===== config.mk =====
export PLATFORM = asap7
export DESIGN_NAME = raster_scan_generator
export DESIGN_NICKNAME = d
export VERILOG_FILES = /design/src/rtl/raster_scan_generator.sv
export SDC_FILE = /design/constraint.sdc
export NUM_CORES = 1
export LEC_CHECK = 0
export ABC_AREA = 0
export BUFFER_PORTS_ARGS = -buffer_cell BUFx4_ASAP7_75t_R
export CORE_MARGIN = 1.5
export CORE_UTILIZATION = 61
export CORNER = WC
export CTS_CLUSTER_SIZE = 16
export DETAILED_ROUTE_END_ITERATION = 7
export GPL_ROUTABILITY_DRIVEN = 0
export PLACE_DENSITY = 0.91
export SLEW_MARGIN = 25
export SYNTH_ARGS = -nofsm -noshare
export SYNTH_HDL_FRONTEND = slang
export SYNTH_SLANG_ARGS = --single-unit

===== constraint.sdc =====
# times in ps, capacitances in fF
create_clock -name clk -period 890 [get_ports clk]
set_input_delay 89 -clock clk [delete_from_list [all_inputs] [get_ports clk]]
set_output_delay 89 -clock clk [all_outputs]
set_load 5 [all_outputs]

===== src/rtl/raster_scan_generator.sv =====
// Clips one screen-space bounding box per triangle to the viewport and walks it
// row-major, emitting LANES adjacent sample points per beat with a coverage mask.
module raster_scan_generator #(
    parameter int VIEWPORT_WIDTH  = 64,
    parameter int VIEWPORT_HEIGHT = 64,
    parameter int LANES           = 4,
    parameter int COORD_WIDTH     = 10,
    parameter int TAG_WIDTH       = 8
) (
    input  logic                   clk,
    input  logic                   rstn,

    output logic                   bbox_s_ready,
    input  logic                   bbox_s_valid,
    input  logic [COORD_WIDTH-1:0] bbox_s_x_min,
    input  logic [COORD_WIDTH-1:0] bbox_s_x_max,
    input  logic [COORD_WIDTH-1:0] bbox_s_y_min,
    input  logic [COORD_WIDTH-1:0] bbox_s_y_max,
    input  logic [TAG_WIDTH-1:0]   bbox_s_tag,

    input  logic                   pixel_group_m_ready,
    output logic                   pixel_group_m_valid,
    output logic [COORD_WIDTH-1:0] pixel_group_m_x,
    output logic [COORD_WIDTH-1:0] pixel_group_m_y,
    output logic [LANES-1:0]       pixel_group_m_mask,
    output logic [TAG_WIDTH-1:0]   pixel_group_m_tag,
    output logic                   pixel_group_m_last_row,
    output logic                   pixel_group_m_last,

    output logic                   busy,
    output logic                   done
);

    // One extra bit keeps x+LANES and the signed clip comparisons from wrapping.
    localparam int CW1 = COORD_WIDTH + 1;

    localparam logic signed [CW1-1:0] X_LIM   = CW1'(VIEWPORT_WIDTH - 1);
    localparam logic signed [CW1-1:0] Y_LIM   = CW1'(VIEWPORT_HEIGHT - 1);
    localparam logic signed [CW1-1:0] LANES_S = CW1'(LANES);
    localparam logic        [CW1-1:0] ALIGN   = ~CW1'(LANES - 1);

    typedef enum logic [0:0] {
        IDLE,
        SCAN
    } state_t;

    state_t state;

    logic signed [CW1-1:0] cx0_q, cx1_q, cy1_q;
    logic signed [CW1-1:0] x_q, y_q;

    logic signed [CW1-1:0] in_x_min, in_x_max, in_y_min, in_y_max;
    logic signed [CW1-1:0] clip_x0, clip_x1, clip_y0, clip_y1;
    logic                  clip_empty;

    logic signed [CW1-1:0] sel_cx0, sel_cx1, sel_cy1;
    logic signed [CW1-1:0] nxt_x, nxt_y;
    logic [LANES-1:0]      nxt_mask;
    logic                  nxt_last_row, nxt_last;

    assign in_x_min = {bbox_s_x_min[COORD_WIDTH-1], bbox_s_x_min};
    assign in_x_max = {bbox_s_x_max[COORD_WIDTH-1], bbox_s_x_max};
    assign in_y_min = {bbox_s_y_min[COORD_WIDTH-1], bbox_s_y_min};
    assign in_y_max = {bbox_s_y_max[COORD_WIDTH-1], bbox_s_y_max};

    assign clip_x0    = in_x_min[CW1-1] ? '0 : in_x_min;
    assign clip_x1    = (in_x_max > X_LIM) ? X_LIM : in_x_max;
    assign clip_y0    = in_y_min[CW1-1] ? '0 : in_y_min;
    assign clip_y1    = (in_y_max > Y_LIM) ? Y_LIM : in_y_max;
    assign clip_empty = (clip_x0 > clip_x1) || (clip_y0 > clip_y1);

    // The same beat-decode logic serves the first beat (from the incoming box)
    // and every following beat (from the latched bounds).
    always_comb begin
        logic signed [CW1-1:0] px;
        // NOTE: every variable gets a value on every path, so no latch is inferred.
        px           = '0;
        nxt_mask     = '0;
        sel_cx0      = cx0_q;
        sel_cx1      = cx1_q;
        sel_cy1      = cy1_q;
        nxt_x        = x_q + LANES_S;
        nxt_y        = y_q;
        if (state == IDLE) begin
            sel_cx0 = clip_x0;
            sel_cx1 = clip_x1;
            sel_cy1 = clip_y1;
            nxt_x   = clip_x0 & ALIGN;
            nxt_y   = clip_y0;
        end else if (pixel_group_m_last_row) begin
            nxt_x = cx0_q & ALIGN;
            nxt_y = y_q + CW1'(1);
        end
        for (int i = 0; i < LANES; i++) begin
            px          = nxt_x + CW1'(i);
            nxt_mask[i] = (px >= sel_cx0) && (px <= sel_cx1);
        end
        nxt_last_row = (nxt_x + LANES_S) > sel_cx1;
        nxt_last     = nxt_last_row && (nxt_y == sel_cy1);
    end

    // NOTE: state and outputs use non-blocking assignments so every register
    // samples pre-edge values regardless of statement order.
    always_ff @(posedge clk) begin
        if (!rstn) begin
            state                  <= IDLE;
            cx0_q                  <= '0;
            cx1_q                  <= '0;
            cy1_q                  <= '0;
            x_q                    <= '0;
            y_q                    <= '0;
            pixel_group_m_valid    <= 1'b0;
            pixel_group_m_mask     <= '0;
            pixel_group_m_tag      <= '0;
            pixel_group_m_last_row <= 1'b0;
            pixel_group_m_last     <= 1'b0;
            done                   <= 1'b0;
        end else begin
            done <= 1'b0;
            case (state)
                IDLE: begin
                    if (bbox_s_valid) begin
                        if (clip_empty) begin
                            done <= 1'b1;
                        end else begin
                            state                  <= SCAN;
                            cx0_q                  <= clip_x0;
                            cx1_q                  <= clip_x1;
                            cy1_q                  <= clip_y1;
                            x_q                    <= nxt_x;
                            y_q                    <= nxt_y;
                            pixel_group_m_valid    <= 1'b1;
                            pixel_group_m_mask     <= nxt_mask;
                            pixel_group_m_tag      <= bbox_s_tag;
                            pixel_group_m_last_row <= nxt_last_row;
                            pixel_group_m_last     <= nxt_last;
                        end
                    end
                end
                SCAN: begin
                    if (pixel_group_m_ready) begin
                        if (pixel_group_m_last) begin
                            state               <= IDLE;
                            pixel_group_m_valid <= 1'b0;
                            done                <= 1'b1;
                        end else begin
                            x_q                    <= nxt_x;
                            y_q                    <= nxt_y;
                            pixel_group_m_mask     <= nxt_mask;
                            pixel_group_m_last_row <= nxt_last_row;
                            pixel_group_m_last     <= nxt_last;
                        end
                    end
                end
                default: state <= IDLE;
            endcase
        end
    end

    assign pixel_group_m_x = x_q[COORD_WIDTH-1:0];
    assign pixel_group_m_y = y_q[COORD_WIDTH-1:0];
    assign bbox_s_ready    = (state == IDLE);
    assign busy            = (state == SCAN);

endmodule


==> metrics.txt, run 1 <==
first-pass GRT wire length between 3000 and 4000 um; clk buf depth 2; M3 global-route usage 0.2321; Layout Area Growth over Synthesis 7.683%; top cells by count, synth 99 x BUFx2, 87 x INVx1, 85 x NAND2x1, 72 x AO21x1, 68 x DFFHQNx1; area fraction of the dominant cell type after synthesis 0.1823; Final #Nets between 1000 and 1500; total grt overflow 0; top post-synthesis cells by area DFFHQNx1 18%, XNOR2x2 8.6%, NAND2x1 6.8%, BUFx2 6.6%, AO21x1 5.8%; critical path launch point type flip-flop; worst min path class in -> reg; WL/cell 2.296 um; largest net degree at the start of global routing 57; vias per cell 8.267; Post-CTS Repair Setup Buffers 0; Crit path required time roughly 960 ps; Root Buffer BUFx4; Max rail drop VDD 0.8010 mV; Fin Setup TNS 0 ps; status completed; Die Y 16.35 um; CTS clock-pin slew for the worst setup and hold paths 36 ps; most common cell in the netlist BUFx2; CP Max Fanout 42; CTS tree done; final setup fails 0; final worst slack 52.35 ps; drt initial violations between 200 and 300; final wirelength 2514 um; Critical Path Sink Type flip-flop; wire length on M2 842 um; # hold bufs at CTS 0; Die ar. ~270 um^2; register area share after synthesis 0.1823; Leak 1538 nW; synth unique cells 42; RSZ-0062 raised after global routing no; Synth Register Bits just under 70; chip width 16.35 um; Peak Freq about 1.2 GHz; Worst-Margin Slew 208.2 ps; vias in the first global route slightly below 8000; layer with the highest usage M2; Place WS 66.08 ps; async set-reset flop share out of synthesis 0; Worst-Skew Late Latency around 93 ps; R2R setup slack 52 ps; Max Cap Viol 0; crit path DAT 912 ps; wire length on M4 approximately 330 um; slew margin rel. 0.3495; H-tree levels 3; Yosys warning count 1; Yosys top cell by area DFFHQNx1; GRT Util Overall 0.1109; critical path class reg -> reg; first-pass detailed-route iteration total 4; IO Count 90; Min Clock Period, post-route 837.6 ps; Row Count between 40 and 50; # resized after CTS 0; buffers added on ports between 80 and 90; # clock sinks 68; vias 9052; final hold vios 0; post-detailed-route count of antenna-violating nets 0; ys flop type DFFHQNx1; DP Wirelength around 2000 um; TritonCTS Buffers 9; routing usage on M4 0.02898; Core ar. 176.5 um^2; Pwr Density 1773 nW/um^2; M2 usage 0.2477; Post-Syn Area 108.8 um^2; cells after synthesis 969; ant diodes 0; fin crit share 0.9412; Mean Syn Cell Area ~0.11 um^2; starting density of the core 0.6163; DR WL M3 1248 um; clock skew about 6.8 ps; max-slew violation count 0; ratio of cells with drive above 1 in the final layout 0.4173; WHS 44.24 ps; post-synthesis net count slightly above 1000; Residual DRC 0
==> critical path, cell delays in order (launching register included) <==
cell,delay (ps)
DFFHQNx3,131
BUFx5,95
NOR3x1,55
AO221x1,70
OR5x1,79
BUFx2,47
NOR2x1,52
AND2x2,44
XNOR2x2,64
OR4x1,66
NAND2x1,19
AND4x1,46
AO33x2,43
==> kinds of logic after synthesis <==
logic type | Yosys count | share of synthesized area
AOI/OAI and AO/OA | 266 | 0.2852
adders and majority gates | 26 | 0.03137
and+or+nand+nor | 356 | 0.3016
xor gates and xnor gates | 65 | 0.09599
DFF | 68 | 0.1823
buffers and inverters | 188 | 0.1035
==> where the power goes <==
group          total (W)  internal, W  switching [W]
logic          0.0000767    0.0000385      0.0000368
clock network  0.0000552    0.0000273      0.0000278
registers      0.0000758    0.0000736     0.00000197
total           0.000208     0.000140      0.0000666
==> state kept, by name, indices dropped and copies added, names as in the netlist, 4 cells and up <==
register            count
x_q                    11
pixel_group_m_mask      4
y_q                    11
cx1_q                  10
pixel_group_m_tag       8
cy1_q                  10
cx0_q                   9
==> per-layer routing <==
metal | part of all wire | up-vias
M1 | - | 3429
M4 | 0.13 | 108
M2 | 0.33 | 4834
M3 | 0.50 | 681
M5 | 0.039 | 0
M7 | 0 | -
M6 | 0 | 0
==> stage by stage <==
| step | cells | utilization | total power (W) | instance area (um^2) |
|---|---|---|---|---|
| final | 1095 | 0.6636 | 0.0002077 | 117.1 |
| after global routing | 1095 | 0.6636 | 0.0002131 | 117.1 |
| after CTS | 1095 | 0.6636 | 0.0002072 | 117.1 |
| after detailed placement | 1079 | 0.6529 | 0.0001545 | 115.2 |
| after global placement | 1079 | 0.6529 | 0.0001538 | 115.2 |
| after floorplan | 969 | - | 0.0001419 | 108.8 |
==> final cells by class <==
cell class,instances,area (um^2)
Tap cell,98,2.858
Sequential cell,68,19.86
Clock inverter,4,0.3499
Multi-Input combinational cell,713,77.67
Fill cell,857,59.36
Timing Repair Buffer,113,10.99
Inverter,87,3.835
Clock buffer,12,1.545
==> worst paths after layout <==
| path | start | to | cells after the start |
|---|---|---|---|
| worst max-delay path | busy | pixel_group_m_mask[3] | 12 |
| worst min-delay path | pixel_group_m_ready | busy | 3 |
| worst max register to register | busy | pixel_group_m_mask[3] | 12 |
| worst min register to register | pixel_group_m_last | pixel_group_m_last | 1 |
==> placed cells by master (no fill, tap or decap), drive strengths merged, types with 9 or more instances in the layout <==
cell / synthesis / routed
AOI21: 19 / 19
OR2: 25 / 25
MAJ: 26 / 26
AO221: 9 / 9
XNOR2: 59 / 59
AND4: 22 / 22
AO32: 16 / 16
BUF: 101 / 125
OAI21: 16 / 16
AO21: 72 / 72
NOR2: 46 / 46
OR3: 42 / 42
OA21: 41 / 41
DFFHQN: 68 / 68
NAND2: 85 / 85
AND3: 40 / 40
OR4: 20 / 20
AND2: 55 / 55
OA211: 47 / 47
INV: 87 / 91
Note: power is estimated with default switching activity, not from simulation.
==> run 2, diff against run 1 <==
CORE_UTILIZATION = 60   (was 61)
PLACE_DENSITY = 0.9   (was 0.91)
==> metrics.txt, run 2 (synthesis results as in run 1) <==
DP Wirelength 2035 um; vias per cell 8.137; WL/cell 2.299 um; Max Cap Viol 0; Worst-Skew Late Latency about 96 ps; Core ar. 177.9 um^2; Crit path required time slightly below 1000 ps; Row Count 49; max-slew violation count 0; Leak between 1500 and 2000 nW; crit path DAT 879 ps; Critical Path Slowest Stage Cell DFFHQNx3; largest net degree at the start of global routing 59; critical path launch point type flip-flop; Max rail drop VDD around 0.65 mV; CTS clock-pin slew for the worst setup and hold paths 38 ps; most common cell after layout, fill and taps aside BUFx4; Tot Pwr 0.0002113 W; TritonCTS Buffers 9; post-detailed-route count of antenna-violating nets 0; fin crit share 0.9023; # hold bufs at CTS 0; Critical Path Sink Type flip-flop; Final #Nets 1051; R2R setup slack 87 ps; Die ar. 271.0 um^2; total grt overflow 0; Peak Freq 1.245 GHz; worst min path class in -> reg; drt initial violations 294; Die Y between 15 and 20 um; Worst-Margin Slew 206.8 ps; critical path class reg -> reg; GRT Util Overall 0.1123; H-tree levels 3; Root Buffer BUFx4; status completed; clk buf depth 2; final wirelength 2533 um; # resized after CTS 0; first-pass detailed-route iteration total 4; buffers added on ports 89; Pwr Density roughly 1800 nW/um^2; commonest non-fill, non-tap cells in the layout 98 x BUFx4, 86 x INVx1, 85 x NAND2x1; RSZ-0062 raised after global routing no; critical path's top delay family simple AND/OR/NAND/NOR gates; crit path cell chain INVx3 > OA31x2 > AND2x2 > XNOR2x2 > XNOR2x2 > OR5x1 > OR5x1 > OR4x1 > NAND2x1 > AND4x1 > AO33x2; IO Count 90; Fin Setup TNS 0 ps; slew margin rel. 0.3538; clock skew 8.330 ps; Layout Area Growth over Synthesis 8.286%; starting density of the core 0.6113; final hold vios 0; Min Clock Period, post-route about 800 ps; vias in the first global route 7992; Largest regs x_q: 11 flops, y_q: 11 flops; slowest stage delay, CP ~150 ps; CP Max Fanout 21; ratio of cells with drive above 1 in the final layout 0.4213; Post-CTS Repair Setup Buffers 0; first-pass GRT wire length 3938 um; CTS tree done; # clock sinks 68; Residual DRC 0; FILL cells around 890; chip width 16.46 um; ant diodes 0; final setup fails 0; crit path buf inv count 1; vias 8967
-- run 2: changes by cell type in the layout (fill, tap and decap cells not counted) --
cell / previous run / this run
INVx5: 2 / 1
BUFx2: 22 / 28
BUFx5: 2 / 1
BUFx10: 0 / 1
INVx6: 0 / 2
-- run 2: final timing paths --
| path | from | to | cells past startpoint |
|---|---|---|---|
| hold / removal | pixel_group_m_ready | busy | 3 |
| hold reg to reg | pixel_group_m_last | pixel_group_m_last | 1 |
| setup / recovery | busy | pixel_group_m_mask[3] | 11 |
| setup reg to reg | busy | pixel_group_m_mask[3] | 11 |
-- run 2: area by class of cell --
cell class / instances / area [um^2] / area share
Multi-Input combinational cell: 713 / 77.67 / 0.6595
Sequential cell: 68 / 19.86 / 0.1686
Timing Repair Buffer: 120 / 11.50 / 0.09768
Inverter: 87 / 3.835 / 0.03256
Tap cell: 98 / 2.858 / 0.02427
Clock buffer: 11 / 1.560 / 0.01325
Clock inverter: 5 / 0.4811 / 0.004086
-- run 2: stage by stage --
| step | instances | util | hold slack [ps] | worst slack, ps | area, um^2 |
|---|---|---|---|---|---|
| 5_1_grt | 1102 | 0.6620 | 39.17 | 73.50 | 117.8 |
| 2_1_floorplan | 969 | - | 74.39 | 60.05 | 108.8 |
| 3_5_place_dp | 1086 | 0.6505 | 78.62 | 94.95 | 115.7 |
| 3_3_place_gp | 1084 | 0.6490 | 75.84 | 98.19 | 115.5 |
| 6_report | 1102 | 0.6620 | 45.63 | 86.95 | 117.8 |
| 4_1_cts | 1102 | 0.6620 | 41.72 | 92.69 | 117.8 |
-- run 2: power breakdown --
group          leakage, nW  internal, W  switching (W)
logic                 1340    0.0000387      0.0000369
clock network         37.1    0.0000294      0.0000291
registers              174    0.0000736     0.00000195
-- run 2: layer usage --
metal	wire, um	track usage
M7	0	0
M6	0	0
M5	81	0.02472
M4	330	0.03590
M3	1265	0.2323
M2	856	0.2505
-- run 2: worst register-to-register path, stage delays in order (launching register included) --
cell and delay (ps):
DFFHQNx3 151, INVx3 68, OA31x2 74, AND2x2 56, XNOR2x2 73, XNOR2x2 42, OR5x1 74, OR5x1 76
OR4x1 65, NAND2x1 19, AND4x1 45, AO33x2 42
==> run 3, diff against run 2 <==
CORE_UTILIZATION = 45   (was 60)
PLACE_DENSITY = 0.73   (was 0.9)
clock period = 810 ps   (was 890 ps; I/O delays follow)
==> metrics.txt, run 3 (synthesis results as in run 1) <==
Die ar. 343.9 um^2; FILL cells 1251; Core ar. ~240 um^2; post-detailed-route count of antenna-violating nets 0; largest net degree at the start of global routing 58; wire length on M4 239 um; first-pass detailed-route iteration total 4; Crit path required time 902 ps; Layout Area Growth over Synthesis 10.04%; Min Clock Period, post-route 785.4 ps; CTS clock-pin slew for the worst setup and hold paths 34 ps; Largest regs x_q: 11 flops, y_q: 11 flops; total grt overflow 0; top sig layer M5; Fin Setup TNS 0 ps; Row Count 57; clock skew 8.722 ps; Sw Ratio 0.2957; ant diodes 0; drt initial violations 216; sequential share of power 0.340; Residual DRC 0; Max Cap Viol 0; most frequent cell on the critical path BUFx2; vias per cell roughly 8; vias 8972; GRT Util Overall 0.09206; crit path buf inv count 3; chip width 18.55 um; # resized after CTS 0; Leak approximately 1600 nW; Worst-Margin Slew 194.7 ps; first-pass GRT wire length about 4100 um; slew margin rel. 0.3916; DP Wirelength approximately 2100 um; Max rail drop VDD ~1.6 mV; Place WS 30.60 ps; critical path launch point type flip-flop; Final #Nets 1063; TritonCTS Buffers 9; wire length on M2 ~990 um; Critical Path Slowest Stage Cell DFFHQNx3; DR WL M3 between 1000 and 1500 um; Crit. path cell count 14; commonest non-fill, non-tap cells in the layout 98 x BUFx4, 86 x INVx1, 85 x NAND2x1; WHS 41.01 ps; vias in the first global route just over 8000; starting density of the core 0.4560; RSZ-0062 raised after global routing no; worst min path class in -> reg; max-slew violation count 0; critical path's top delay family compound AO/OA/AOI/OAI gates; fin crit share 0.9696; final setup fails 0; Peak Freq 1.273 GHz; final hold vios 0; path depth of the worst reg2reg path 14; crit path cell chain BUFx6f > OR3x1 > OA31x2 > AO221x1 > OR5x1 > BUFx2 > NOR2x1 > BUFx2 > AND3x1 > XNOR2x2 > NAND3x1 > OAI22x1 > AO32x1 > AO33x2; internal power roughly 0.00017 W; Root Buffer BUFx4; # clock sinks 68; Die Y between 15 and 20 um; CP Max Fanout 29; slowest stage delay, CP 121 ps; Pwr Density 2042 nW/um^2; IO Count 90; status completed; final worst slack between 20 and 25 ps; buffers added on ports 89; final wirelength 2678 um; most common cell after layout, fill and taps aside BUFx4; Worst-Skew Late Latency 94 ps; Critical Path Sink Type flip-flop; WL/cell 2.372 um; clk buf depth 2; Worst Hold Path Cells 3; share of total power in the clock network 0.310; crit path DAT 878 ps; ratio of cells with drive above 1 in the final layout 0.4276; Post-CTS Repair Setup Buffers 0; # hold bufs at CTS 0; critical path class reg -> reg; H-tree levels 3; Gate power share 0.350; NetSw a little over 0.00007 W; CTS tree done
## run 3: cell type report
type                            count  area [um^2]  share of cell area
Multi-Input combinational cell    713        77.67              0.6490
Tap cell                          114        3.324             0.02778
Clock buffer                       15        2.435             0.02035
Timing Repair Buffer              132        12.55              0.1049
Sequential cell                    68        19.86              0.1659
Inverter                           87        3.835             0.03204
## run 3: metal layers
| layer | GRT usage | vias to the layer above |
|---|---|---|
| M1 | - | 3466 |
| M2 | 0.2021 | 4878 |
| M3 | 0.2003 | 555 |
| M4 | 0.02119 | 73 |
| M5 | 0.01891 | 0 |
| M6 | 0 | 0 |
| M7 | 0 | - |
## run 3: stage by stage
stage	total power, W	util	cells	instance area, um^2
after floorplan	0.0001558	-	969	108.8
after global placement	0.0001709	0.4915	1114	117.2
after detailed placement	0.0001712	0.4915	1114	117.2
after CTS	0.0002447	0.5017	1129	119.7
after global routing	0.0002510	0.5017	1129	119.7
final	0.0002443	0.5017	1129	119.7
## run 3: tightest hold or removal path: cells and delay by family
kind | cells | cell delay (ps)
AOI/OAI and AO/OA | 2 | 43
buffers and inverters | 1 | 30
## run 3: worst paths after layout
path	from	to	slack (ps)
max	busy	pixel_group_m_mask[1]	25
min	pixel_group_m_ready	busy	41
max reg2reg	busy	pixel_group_m_mask[1]	25
min reg2reg	pixel_group_m_last	pixel_group_m_last	77
## run 3: power groups by stage
stage / Combinational [W] / Sequential, W / Clock [W]
after floorplan: 0.0000700 / 0.0000858 / 0
after global placement: 0.0000847 / 0.0000862 / 0
after detailed placement: 0.0000850 / 0.0000862 / 0
after CTS: 0.0000852 / 0.0000830 / 0.0000764
after global routing: 0.0000889 / 0.0000831 / 0.0000790
final: 0.0000856 / 0.0000830 / 0.0000758
